File: src/rtl/pc_seq_unit.sv
// Program-counter sequencer: increment, jump, conditional branch, call/return
// through a circular return-address stack, with stall hold and sticky RAS errors.
module pc_seq_unit #(
   parameter int unsigned             WIDTH      = 32,
   parameter logic [WIDTH-1:0]        RESET_ADDR = '0,
   parameter int unsigned             STEP       = 4,
   parameter int unsigned             RAS_DEPTH  = 4
) (
   input  logic             clock,
   input  logic             reset,
   input  logic             stall,
   input  logic             jmpFlag,
   input  logic             callFlag,
   input  logic             retFlag,
   input  logic [WIDTH-1:0] jmpAddress,
   input  logic             branchFlag,
   input  logic [1:0]       branchMode,
   input  logic             zeroFlag,
   input  logic [WIDTH-1:0] branchOffset,
   output logic [WIDTH-1:0] address,
   output logic             resetControl,
   output logic             rasEmpty,
   output logic             rasFull,
   output logic             rasOverflow,
   output logic             rasUnderflow
);

   localparam int unsigned PW = $clog2(RAS_DEPTH);
   localparam int unsigned CW = PW + 1;

   localparam logic [1:0] S_RUN   = 2'd0;
   localparam logic [1:0] S_RESET = 2'd1;
   localparam logic [1:0] S_POST  = 2'd2;

   logic [1:0]       state;
   logic [WIDTH-1:0] ras [RAS_DEPTH];
   logic [PW-1:0]    top;
   logic [CW-1:0]    count;

   logic [WIDTH-1:0] seq_addr;
   logic [WIDTH-1:0] next_addr;
   logic [PW-1:0]    wr_idx;
   logic             taken;
   logic             push;
   logic             pop;
   logic             replace;
   logic             set_ovf;
   logic             set_unf;

   assign rasEmpty     = (count == '0);
   assign rasFull      = (count == CW'(RAS_DEPTH));
   assign resetControl = (state != S_RUN);

   always_comb begin
      taken = 1'b0;
      case (branchMode)
         2'b00:   taken = zeroFlag;
         2'b01:   taken = ~zeroFlag;
         2'b10:   taken = 1'b1;
         default: taken = 1'b0;
      endcase
   end

   always_comb begin
      seq_addr  = address + WIDTH'(STEP);
      next_addr = address;
      push      = 1'b0;
      pop       = 1'b0;
      replace   = 1'b0;
      set_ovf   = 1'b0;
      set_unf   = 1'b0;
      // The first edge after reset release ignores every control input.
      if (state != S_RESET && !stall) begin
         if (retFlag && callFlag) begin
            next_addr = jmpAddress;
            if (rasEmpty) push = 1'b1;
            else          replace = 1'b1;
         end else if (retFlag) begin
            if (!rasEmpty) begin
               next_addr = ras[top];
               pop       = 1'b1;
            end else begin
               next_addr = seq_addr;
               set_unf   = 1'b1;
            end
         end else if (callFlag) begin
            next_addr = jmpAddress;
            push      = 1'b1;
            set_ovf   = rasFull;
         end else if (jmpFlag) begin
            next_addr = jmpAddress;
         end else if (branchFlag && taken) begin
            next_addr = address + branchOffset;
         end else begin
            next_addr = seq_addr;
         end
      end
      wr_idx = push ? top + PW'(1) : top;
   end

   always_ff @(posedge clock) begin
      if (reset) begin
         state        <= S_RESET;
         address      <= RESET_ADDR;
         top          <= '0;
         count        <= '0;
         rasOverflow  <= 1'b0;
         rasUnderflow <= 1'b0;
      end else begin
         case (state)
            S_RESET: state <= S_POST;
            default: state <= S_RUN;
         endcase
         address <= next_addr;
         if (push) begin
            top <= top + PW'(1);
            // A push while full overwrites the oldest slot; count saturates.
            if (!rasFull) count <= count + CW'(1);
         end else if (pop) begin
            top   <= top - PW'(1);
            count <= count - CW'(1);
         end
         if (set_ovf) rasOverflow  <= 1'b1;
         if (set_unf) rasUnderflow <= 1'b1;
      end
   end

   always_ff @(posedge clock) begin
      if (!reset && (push || replace)) ras[wr_idx] <= seq_addr;
   end

endmodule

File: config.mk
export PLATFORM = ihp-sg13g2
export DESIGN_NAME = pc_seq_unit
export DESIGN_NICKNAME = d
export VERILOG_FILES = /design/src/rtl/pc_seq_unit.sv
export SDC_FILE = /design/constraint.sdc
export NUM_CORES = 1
export LEC_CHECK = 0
export BUFFER_PORTS_ARGS = -buffer_cell sg13g2_buf_2
export CAP_MARGIN = 20
export CORE_MARGIN = 20
export CORE_UTILIZATION = 53
export DETAILED_ROUTE_END_ITERATION = 12
export GPL_ROUTABILITY_DRIVEN = 0
export PLACE_DENSITY = 0.73
export SETUP_SLACK_MARGIN = 0.4
export SLEW_MARGIN = 20
export SYNTH_ARGS = -nofsm -noshare
export SYNTH_HDL_FRONTEND = slang
export SYNTH_SLANG_ARGS = --single-unit
export TNS_END_PERCENT = 50
File: constraint.sdc
create_clock -name clock -period 3.65 [get_ports clock]
set_input_delay 0 -clock clock [delete_from_list [all_inputs] [get_ports clock]]
set_output_delay 0 -clock clock [all_outputs]
set_load 0.05 [all_outputs]
# Word level (Yosys, flattened, before mapping)
# Memory sizes are Yosys's and may differ from the RTL's. A register that Yosys moved wholly into a read port is not among the register bits.
# Index checks and enable logic that the tools add are counted.
# totals
n_memories	1
mem_bits_rw	128
latchBits	0
mem_bits_ro	0
out_inout_bits	37
reg_bits	41
input_bits	74
# memory_table
memory	depth	word_bits	rd	rd_clocked_by_memory_dff	write_ports	line	text
ras	4	32	1	1	1	36	logic [WIDTH-1:0] ras [RAS_DEPTH];
# classes
n_bitwise	1
n_eq_ne	6
mul	0
shift	0
n_mux	36
n_div	0
add_sub_neg	6
order_cmp	0
n_reduce_logical	12
# op_table
cell	n
32-bit 2-to-1 mux	6
32-bit by 3-bit adder with 32-bit output (second input constant)	1
32-bit adder	1
1-bit 2-to-1 mux	20
2-bit 2-to-1 mux	6
3-bit 2-to-1 mux	3
2-bit by 1-bit == test with 1-bit output (second input constant)	2
1-bit logical AND	4
2-bit nonzero test	2
3-bit by 1-bit adder with 3-bit output (second input constant)	1
3-bit == test (second input constant)	1
3-bit zero test	1
1-bit case mux with 3 select lines	1
3-bit by 1-bit subtractor with 3-bit output (second input constant)	1
2-bit by 1-bit adder with 2-bit output (second input constant)	1
2-bit == test (second input constant)	1
1-bit zero test	2
2-bit zero test	1
2-bit by 1-bit inequality test with 1-bit output (second input constant)	1
2-bit inequality test (second input constant)	1
2-bit AND reduction	1
2-bit by 1-bit subtractor with 2-bit output (second input constant)	1
1-bit logical OR	1
1-bit NOT	1

# Logic depth before layout (Yosys ltp)
# Gate-level depths: netlist of the first run.
# logic_depth
depth_word	9
mapped_depth	15

# Worst setup path before layout of the first run
# OpenSTA, ideal clock, no wires.
# synth_timing
path_type	reg-to-reg
from	register address[5]
to	register address[29]
arrival_ps	2072
stages_incl_launch_ff	15
path_buffers	4
path_slack_ps	1458
t_required_ps	3531
setup_ps	119
cell_sequence	dfrbpq_1 buf_8 and4_1 buf_4 nand4_1 buf_8 nor3_2 and2_1 buf_2 nand4_1 xor2_1 a21oi_1 o21ai_1 a221oi_1 a21o_1
# synth_between
elab_chain_len	6
word_cells_on_any_way	8
classes_between	add/sub (2); mux (6)
# synth_rtl
item	line	text
start, declared	20	output logic [WIDTH-1:0] address,
start signal, assigned	114	address <= next_addr;
32-bit by 3-bit adder with 32-bit output / 32-bit adder (equally long branches)	65, 93	
32-bit 2-to-1 mux	92	end else if (branchFlag && taken) begin
32-bit 2-to-1 mux	90	end else if (jmpFlag) begin
32-bit 2-to-1 mux	86	end else if (callFlag) begin
32-bit 2-to-1 mux (*)	78	end else if (retFlag) begin
32-bit 2-to-1 mux (*)	74	if (retFlag && callFlag) begin
# Mark *: on every way between the ends. The rest lies on a longest branch, timed or not.
# A chain may end at the register's enable or synchronous reset.

# Worst setup path after layout of the first run
# layout_timing
from	register address[5]
to	register address[30]
# Same word-level chain as after synthesis.

==> flow_summary.ini, run 1 <==
[die]
start_util_pct = 54.4
die_height_um = 237
die-area_um2 = 56300
tap_cells = 0
die-width_um = 237
io_pins = 111
num_rows = 51
core_um2 = 37900

[power_and_ir_drop]
ir_drop_uv = 4240
pwr_density_cell_nw_per_um2 = 229
pwr-share-comb_pct = 13.4
total_power_mw = 5.57
p_sw_share_pct = 21.1
leakagePower_nw = 990
p_int_mw = 4.40
p_clk_share_pct = 35.1
power_frac_seq_pct = 51.5
switchingPower_mw = 1.18

[grt]
gr-total-overflow = 0
grt_pass1_vias = 10600
antenna_found_initial = 0
grt_pass1_wl_mm = 72.2
grt_util_all_layers_pct = 11.1
grt_max_degree = 17

[synth]
yosysMostFrequentCell = o21ai_1
syn_area_per_cell_um2 = 15.3
synthFlopType = dfrbpq_1
yosysTopAreaCell = dfrbpq_1
yosysSeqAreaShare_pct = 40.6
synth.top_cell.area_share_pct = 40.6
ys_ff_latch = 171
synth_cell_types = 37
yosysWarnings = 1
yosys-top-cells-area = dfrbpq_1, o21ai_1, nand2_1, mux4_1, a21oi_1
synthCells = 1344
syn_area_um2 = 20600
synth_commonest_cells = o21ai_1, nand2_1, dfrbpq_1, nor2_1, a21oi_1

[critical_path]
worstPathArrival_ns = 2.80
path_cells = and4_1, nand4_1, buf_1, nor3_2, nand3_1, xor2_1, o21ai_1, o21ai_1, o21ai_1, nor4_1, mux2_1, nor2_2
path_depth = 12
worstSetupEndpointType = flip-flop
reg2reg_to = address[30]
worst-path-buf-inv = 1
path_class = flip-flop to flip-flop
required_ns = 3.90
crit_slowest_cell = nor3_2
worstSetupStartpoint = address[5]
critPathMaxFanout = 8
reg2reg_depth = 12
rrSetupSlack_ns = 1.10
crit_top_cell = o21ai_1
crit_family = simple AND/OR/NAND/NOR gates
r2r-start = address[5]
endpoint = address[30]
critPathLaunchType = flip-flop
slowest_delay_ns = 0.35

[clocking]
clkTransAtPathRegs_ns = 0.03
post-cts-setup-buffers = 0
cts-root-buf = buf_8
cts_tree = built
cts.sinks = 171
h-tree-depth = 5
cts_buffer_depth = 3
cts_inserted_buffers = 49
clock_latency_ns = 0.37

[placement]
port_buffers = 110
placed_cell_area_um2 = 22200
dpl.hpwl_mm = 37.0

[final_layout]
fill_cells = 1939
final_core_util_pct = 64.1
diodes = 0
area_growth_pct = 17.9
regArea_um2 = 8380
multi_input_area_um2 = 10600
fin_nets = 1773
final_area_um2 = 24300
drive_above_1_share_pct = 9.66

[drt]
metal2Wirelength_mm = 22.8
dr_wl_metal4_mm = 2.72
first_iter_violations = 746
drt_pre_antenna_iters = 7
drt-total-wl_mm = 47.3
via_count = 10500
ant_nets = 0
dr_wl_metal3_mm = 21.6
avgRoutedWirePerCell_um = 27.7
vias_per_cell = 6.17
drc = 0

[outcome]
violations = max-fanout violations
status = finished with violations

[timing]
finalSetupViolations = 0
maxSlewHeadroom_pct = 79.9
slew_violations = 0
hold_slack_ns = 0.0294
tightest_slew_ns = 0.505
rsz0062_at_grt = false
tns_ns = 0
fin_crit_sh_pct = 69.8
fmax_mhz = 392
period_minus_slack_ns = 2.55
drv_fanout = 1
finClkSkew_ns = 0.00869
hold_viol = 0

[worst_hold_path]
worstHoldPathType = primary input to flip-flop

[run]
maxCapViolCount = 0
==> worst register-to-register path, delay by kind of cell (launching register included) <==
family          cells  stage delay (ns)
buf+inv             1             0.18
compound gates      3             0.37
xor+xnor            1             0.29
mux                 1             0.15
flops               1             0.27
simple gates        6             1.15
==> metrics by stage <==
stage / cells / setup WS, ns
detailed placement: 1613 / 1.26
floorplan: 1514 / 1.46
CTS: 1708 / 1.16
global route: 1708 / 0.891
global placement: 1613 / 1.35
finish: 1708 / 1.10
==> cell type report <==
class | instances | area share, %
Clock buffer | 49 | 6.18
Tie cell | 171 | 5.10
Multi-Input combinational cell | 1014 | 43.4
Sequential cell | 171 | 34.4
Inverter | 35 | 0.805
Timing Repair Buffer | 257 | 9.79
Clock inverter | 11 | 0.246
==> layout by cell type, fill, tap and decap left out, drive strengths merged, types with 21 or more instances in the layout <==
| cell | instances |
|---|---|
| dlygate4sd3 | 35 |
| nand2 | 189 |
| and2 | 22 |
| a221oi | 22 |
| a22oi | 21 |
| nor2 | 136 |
| tiehi | 171 |
| xnor2 | 48 |
| inv | 46 |
| mux4 | 32 |
| mux2 | 24 |
| dfrbpq | 171 |
| o21ai | 206 |
| nor3 | 33 |
| buf | 271 |
| nand3 | 28 |
| xor2 | 34 |
| a21oi | 121 |
==> worst min path at each step <==
| stage | startpoint | to | slack, ns | cells past startpoint |
|---|---|---|---|---|
| 6_report | jmpAddress[10] | address[10] | 0.03 | 6 |
| 5_1_grt | branchOffset[29] | address[30] | 0.01 | 5 |
| 4_1_cts | branchOffset[29] | address[30] | 0.005 | 5 |
| 3_5_place_dp | rasOverflow | rasOverflow | 0.27 | 2 |
| 3_3_place_gp | ras[3][14] | ras[3][14] | 0.27 | 2 |
| 2_1_floorplan | reset | state[0] | 0.03 | 0 |
==> routing by layer <==
metal	global-route usage, %	part of all wire, %	up-vias
Metal1	-	-	5354
Metal2	26.2	48	4798
Metal3	18.2	46	366
Metal5	0.0312	0.40	-
Metal4	0.865	5.8	25
==> what timing repair did <==
item | CTS | global route
gates resized for setup | 0 | 0
hold endpoints to repair | 33 | 0
hold buffers | 35 | 0
==> flip-flops by register name, indices dropped and copies added, names as in the netlist, named ones only <==
| name | flops |
|---|---|
| state | 2 |
| address | 32 |
| rasOverflow | 1 |
| ras | 128 |
| rasUnderflow | 1 |
| count | 3 |
| top | 2 |
==> kinds of logic after synthesis <==
kind of cell	after synthesis	synth area share, %
AOI/OAI and AO/OA	385	18.0
xor gates and xnor gates	82	5.77
buffers and inverters	158	8.12
DFF	171	40.6
muxes	56	8.02
other	1	0.0352
and+or+nand+nor	491	19.5
==> power by group through the flow <==
stage	Sequential, mW	Clock (mW)	Combinational, mW
2_1_floorplan	2.90	0	0.528
3_3_place_gp	2.89	0	0.694
3_5_place_dp	2.89	0	0.706
4_1_cts	2.87	1.96	0.735
5_1_grt	2.89	2.04	0.819
6_report	2.87	1.96	0.746
Power figures use the tool's default switching activity.
==> run 2, diff against run 1 <==
PLACE_DENSITY = 0.76   (was 0.73)
clock period = 2.3 ns   (was 3.65 ns; I/O delays follow)
==> run 2 against run 1 <==
  * The run still ends with max-fanout violations unresolved
  * Combinational power up 68%
  * Power up 60%
  * Sequential share of layout area down 1.1 points
  * Critical path type unchanged
==> flow_summary.ini, run 2 (synthesis results as in run 1) <==
[timing]
fin_crit_sh_pct = 85.3
rsz0062_at_grt = true
fmax_mhz = 510
slew_violations = 0
drv_fanout = 1
tns_ns = 0
period_minus_slack_ns = 1.96
tightest_slew_ns = 0.380
hold_slack_ns = 0.0282
hold_viol = 0
maxSlewHeadroom_pct = 84.9
finalSetupViolations = 0
finClkSkew_ns = 0.0167

[drt]
first_iter_violations = 870
drt_pre_antenna_iters = 5
vias_per_cell = 6.24
via_count = 11200
drt-total-wl_mm = 48.7
avgRoutedWirePerCell_um = 27.1
ant_nets = 0
drc = 0

[clocking]
cts_buffer_depth = 3
cts_inserted_buffers = 49
cts_tree = built
clock_latency_ns = 0.38
h-tree-depth = 5
clkTransAtPathRegs_ns = 0.03
cts-root-buf = buf_8
cts.sinks = 171

[power_and_ir_drop]
p_sw_share_pct = 21.3
total_power_mw = 8.93
leakagePower_nw = 950
power_frac_seq_pct = 51.1
p_clk_share_pct = 34.9
ir_drop_uv = 7210
pwr_density_cell_nw_per_um2 = 354
switchingPower_mw = 1.90
pwr-share-comb_pct = 14.0
p_int_mw = 7.03

[grt]
antenna_found_initial = 0
gr-total-overflow = 0
grt_pass1_wl_mm = 72.7
grt_pass1_vias = 10800
grt_util_all_layers_pct = 11.1
grt_max_degree = 17

[final_layout]
final_common_cell = o21ai_1
drive_above_1_share_pct = 13.5
fin_cells = 1796
layout_common_cells = o21ai_1, nand2_1, buf_1
top_regs = ras (128), address (32), count (3)
fin_nets = 1859
regMostFlops = ras
fill_cells = 1864
largest_reg_flops = 128
area_growth_pct = 22.4
diodes = 0

[placement]
dp_cells = 1641
dpl.hpwl_mm = 37.2
port_buffers = 110

[die]
core_um2 = 37900
die_height_um = 237
num_rows = 51
tap_cells = 0
die-area_um2 = 56300
start_util_pct = 54.4
io_pins = 111
die-width_um = 237

[critical_path]
critPathMaxFanout = 6
worstSetupEndpointType = flip-flop
rrSetupSlack_ns = 0.34
required_ns = 2.54
worstPathArrival_ns = 2.21
reg2reg_to = address[30]
path_class = flip-flop to flip-flop
reg2reg_depth = 13
r2r-start = address[9]
critPathLaunchType = flip-flop

[worst_hold_path]
min_path_cells = 5
worstHoldPathType = primary input to flip-flop
hp-start = jmpAddress[30]
min_to = address[30]

[outcome]
violations = max-fanout violations
status = finished with violations

[run]
maxCapViolCount = 0
run 2: cell types whose count changed in the layout (fill, tap and decap cells not counted), sizes merged:
cell	previous run	this run
dlygate4sd3	35	33
buf	271	361
run 2: timing repair:
action | in CTS | in global routing
endpoints found under the hold margin | 35 | 0
resized for setup | 11 | 41
pin swaps | 11 | 60
setup buffers | 13 | 47
hold buffers | 33 | 0
setup endpoints to repair | 15 | 97
run 2: metrics by stage:
| stage | utilization [%] | setup WS [ns] | area [um2] |
|---|---|---|---|
| after floorplan | - | 0.265 | 21900 |
| after global placement | 59.2 | 0.207 | 22500 |
| after detailed placement | 59.2 | 0.190 | 22500 |
| after CTS | 65.2 | 0.376 | 24700 |
| after global routing | 66.6 | 0.185 | 25200 |
| final | 66.6 | 0.338 | 25200 |
run 2: layout make-up:
| class | instances | area [um2] | share of cell area, % |
|---|---|---|---|
| inverters | 35 | 196 | 0.776 |
| repair buffers | 343 | 3080 | 12.2 |
| multi-input cells | 1014 | 10700 | 42.6 |
| tie cells | 171 | 1240 | 4.92 |
| clock buffers | 51 | 1520 | 6.01 |
| clock inverters | 11 | 59.9 | 0.237 |
| flip-flops and latches | 171 | 8410 | 33.3 |
run 2: how the worst max path moves through the flow:
| stage | from | to | slack (ns) |
|---|---|---|---|
| after floorplan | address[5] | address[29] | 0.26 |
| after global placement | address[15] | address[31] | 0.21 |
| after detailed placement | address[15] | address[31] | 0.19 |
| after CTS | address[5] | address[31] | 0.38 |
| after global routing | address[8] | address[30] | 0.18 |
| final | address[9] | address[30] | 0.34 |
run 2: power groups by stage:
stage,Combinational (mW),Clock (mW),Sequential (mW)
5_1_grt,1.37,3.25,4.59
6_report,1.25,3.11,4.56
4_1_cts,1.18,3.12,4.56
3_5_place_dp,1.13,0,4.59
3_3_place_gp,1.11,0,4.59
2_1_floorplan,0.837,0,4.60
run 2: per-layer routing:
layer	routed length (um)	GRT usage [%]
Metal2	23400	26.9
Metal3	21500	17.8
Metal4	3820	0.670
Metal5	13	0
run 2: worst max-delay path, cell delays in order, from the launching register on:
cell and delay (ns):
dfrbpq_2 0.21, buf_8 0.09, a22oi_1 0.07, o21ai_1 0.16, inv_1 0.07, a221oi_1 0.22
a21o_2 0.21, a22oi_1 0.14, o21ai_1 0.15, a21oi_2 0.11, buf_1 0.10, a21oi_2 0.08
mux2_1 0.18, nor2_2 0.05
==> run 3, diff against run 2 <==
PLACE_DENSITY = 0.73   (was 0.76)
clock period = 2.2 ns   (was 2.3 ns; I/O delays follow)
==> run 3 against run 2 <==
  * Flip-flop and latch count unchanged
  * The run ends with negative hold slack, max-fanout violations unresolved
  * Register-to-register slack got worse by 0.11 ns
  * Largest cell class unchanged
  * First-iteration DRC count decreased by 9.0%
  * Critical endpoint is now address[31]
  * Fmax decreased by 0.73%
==> flow_summary.ini, run 3 (synthesis results as in run 1) <==
[critical_path]
worst-path-buf-inv = 1
path_depth = 11
reg2reg_depth = 11
critPathLaunchType = flip-flop
path_cells = nand2_2, or4_1, nor3_2, nand4_1, xor2_1, buf_1, nor3_1, a21oi_1, nor3_1, a221oi_1, o21ai_1
crit_top_cell = nor3_1
slowest_delay_ns = 0.29
crit_family = simple AND/OR/NAND/NOR gates
crit_slowest_cell = dfrbpq_1
path_class = flip-flop to flip-flop
critPathMaxFanout = 8
worstPathArrival_ns = 2.22
required_ns = 2.44
worstSetupEndpointType = flip-flop

[die]
die-area_um2 = 56300
num_rows = 51
start_util_pct = 54.4
core_um2 = 37900
die_height_um = 237
die-width_um = 237
io_pins = 111
tap_cells = 0

[final_layout]
top_regs = ras (128), address (32), count (3)
final_common_cell = o21ai_1
final_area_um2 = 25700
fill_cells = 1844
layout_common_cells = o21ai_1, buf_1, nand2_1
area_growth_pct = 24.5
regMostFlops = ras
diodes = 0
largest_reg_flops = 128
fin_nets = 1891
drive_above_1_share_pct = 14.8

[grt]
grt_util_all_layers_pct = 11.6
antenna_found_initial = 0
grt_pass1_vias = 11100
grt_pass1_wl_mm = 75.7
grt_max_degree = 17
gr-total-overflow = 0

[timing]
period_minus_slack_ns = 1.98
rsz0062_at_grt = true
drv_fanout = 1
fin_crit_sh_pct = 89.8
fmax_mhz = 506
hold_slack_ns = -0.00962
tightest_slew_ns = 0.416
finClkSkew_ns = 0.00954
finalSetupViolations = 0
hold_viol = 1
tns_ns = 0
slew_violations = 0
maxSlewHeadroom_pct = 83.4

[drt]
via_count = 11300
drt_pre_antenna_iters = 4
routed.top_layer = Metal5
dr_wl_metal3_mm = 22.9
avgRoutedWirePerCell_um = 27.7
drt-total-wl_mm = 50.7
metal2Wirelength_mm = 24.3
first_iter_violations = 792
drc = 0
vias_per_cell = 6.20
dr_wl_metal4_mm = 3.44
ant_nets = 0

[outcome]
status = finished with violations
violations = negative hold slack, max-fanout violations

[power_and_ir_drop]
leakagePower_nw = 925
pwr_density_cell_nw_per_um2 = 365
ir_drop_uv = 5880

[clocking]
h-tree-depth = 5
cts_buffer_depth = 3
cts_tree = built
cts-root-buf = buf_8
clkTransAtPathRegs_ns = 0.03
cts.sinks = 171
clock_latency_ns = 0.37
cts_inserted_buffers = 49

[placement]
placed_cell_area_um2 = 22500
port_buffers = 110
dpl.hpwl_mm = 38.7

[worst_hold_path]
min_path_cells = 6
worstHoldPathType = primary input to flip-flop

[run]
maxCapViolCount = 0
## run 3: layer usage
metal / up-vias / GRT usage [%]
Metal5: - / 0
Metal2: 5229 / 27.4
Metal1: 5606 / -
Metal3: 493 / 19.0
Metal4: 4 / 0.849
## run 3: report_power, final
group          internal, mW  switching [mW]
combinational         0.556           0.797
clock                  2.18            1.06
sequential             4.63           0.147
## run 3: final timing paths
kind	from	endpoint	slack [ns]
max	address[15]	address[31]	0.22
min	stall	rasOverflow	-0.01
max reg2reg	address[15]	address[31]	0.22
min reg2reg	rasOverflow	rasOverflow	0.28
## run 3: cell type report
cell class | instances | area, um2 | area share [%]
Multi-Input combinational cell | 1014 | 10800 | 42.2
Inverter | 35 | 196 | 0.763
Clock inverter | 11 | 59.9 | 0.233
Tie cell | 171 | 1240 | 4.83
Clock buffer | 51 | 1520 | 5.91
Timing Repair Buffer | 375 | 3410 | 13.3
Sequential cell | 171 | 8400 | 32.7
## run 3: what timing repair did
item,CTS,global route
hold buffers,31,2
setup buffers,37,46
setup endpoints to repair,63,129
hold endpoints to repair,28,2
pin swaps,28,68
gates resized for setup,21,54
## run 3: worst min-delay path, delay by kind of cell
family / cells / cell delay [ns]
buf+inv: 1 / 0.06
simple gates: 4 / 0.19
compound gates: 1 / 0.07
## run 3: metrics by stage
step / std cells / utilization, % / power [mW] / hold slack, ns / worst slack, ns
2_1_floorplan: 1514 / - / 5.68 / 0.0322 / 0.166
4_1_cts: 1780 / 66.0 / 9.30 / 0.00115 / 0.274
5_1_grt: 1828 / 67.7 / 9.66 / 0.00700 / 0.111
3_3_place_gp: 1650 / 59.4 / 5.97 / 0.269 / 0.185
6_report: 1828 / 67.7 / 9.37 / -0.00962 / 0.223
3_5_place_dp: 1650 / 59.4 / 6.00 / 0.271 / 0.172
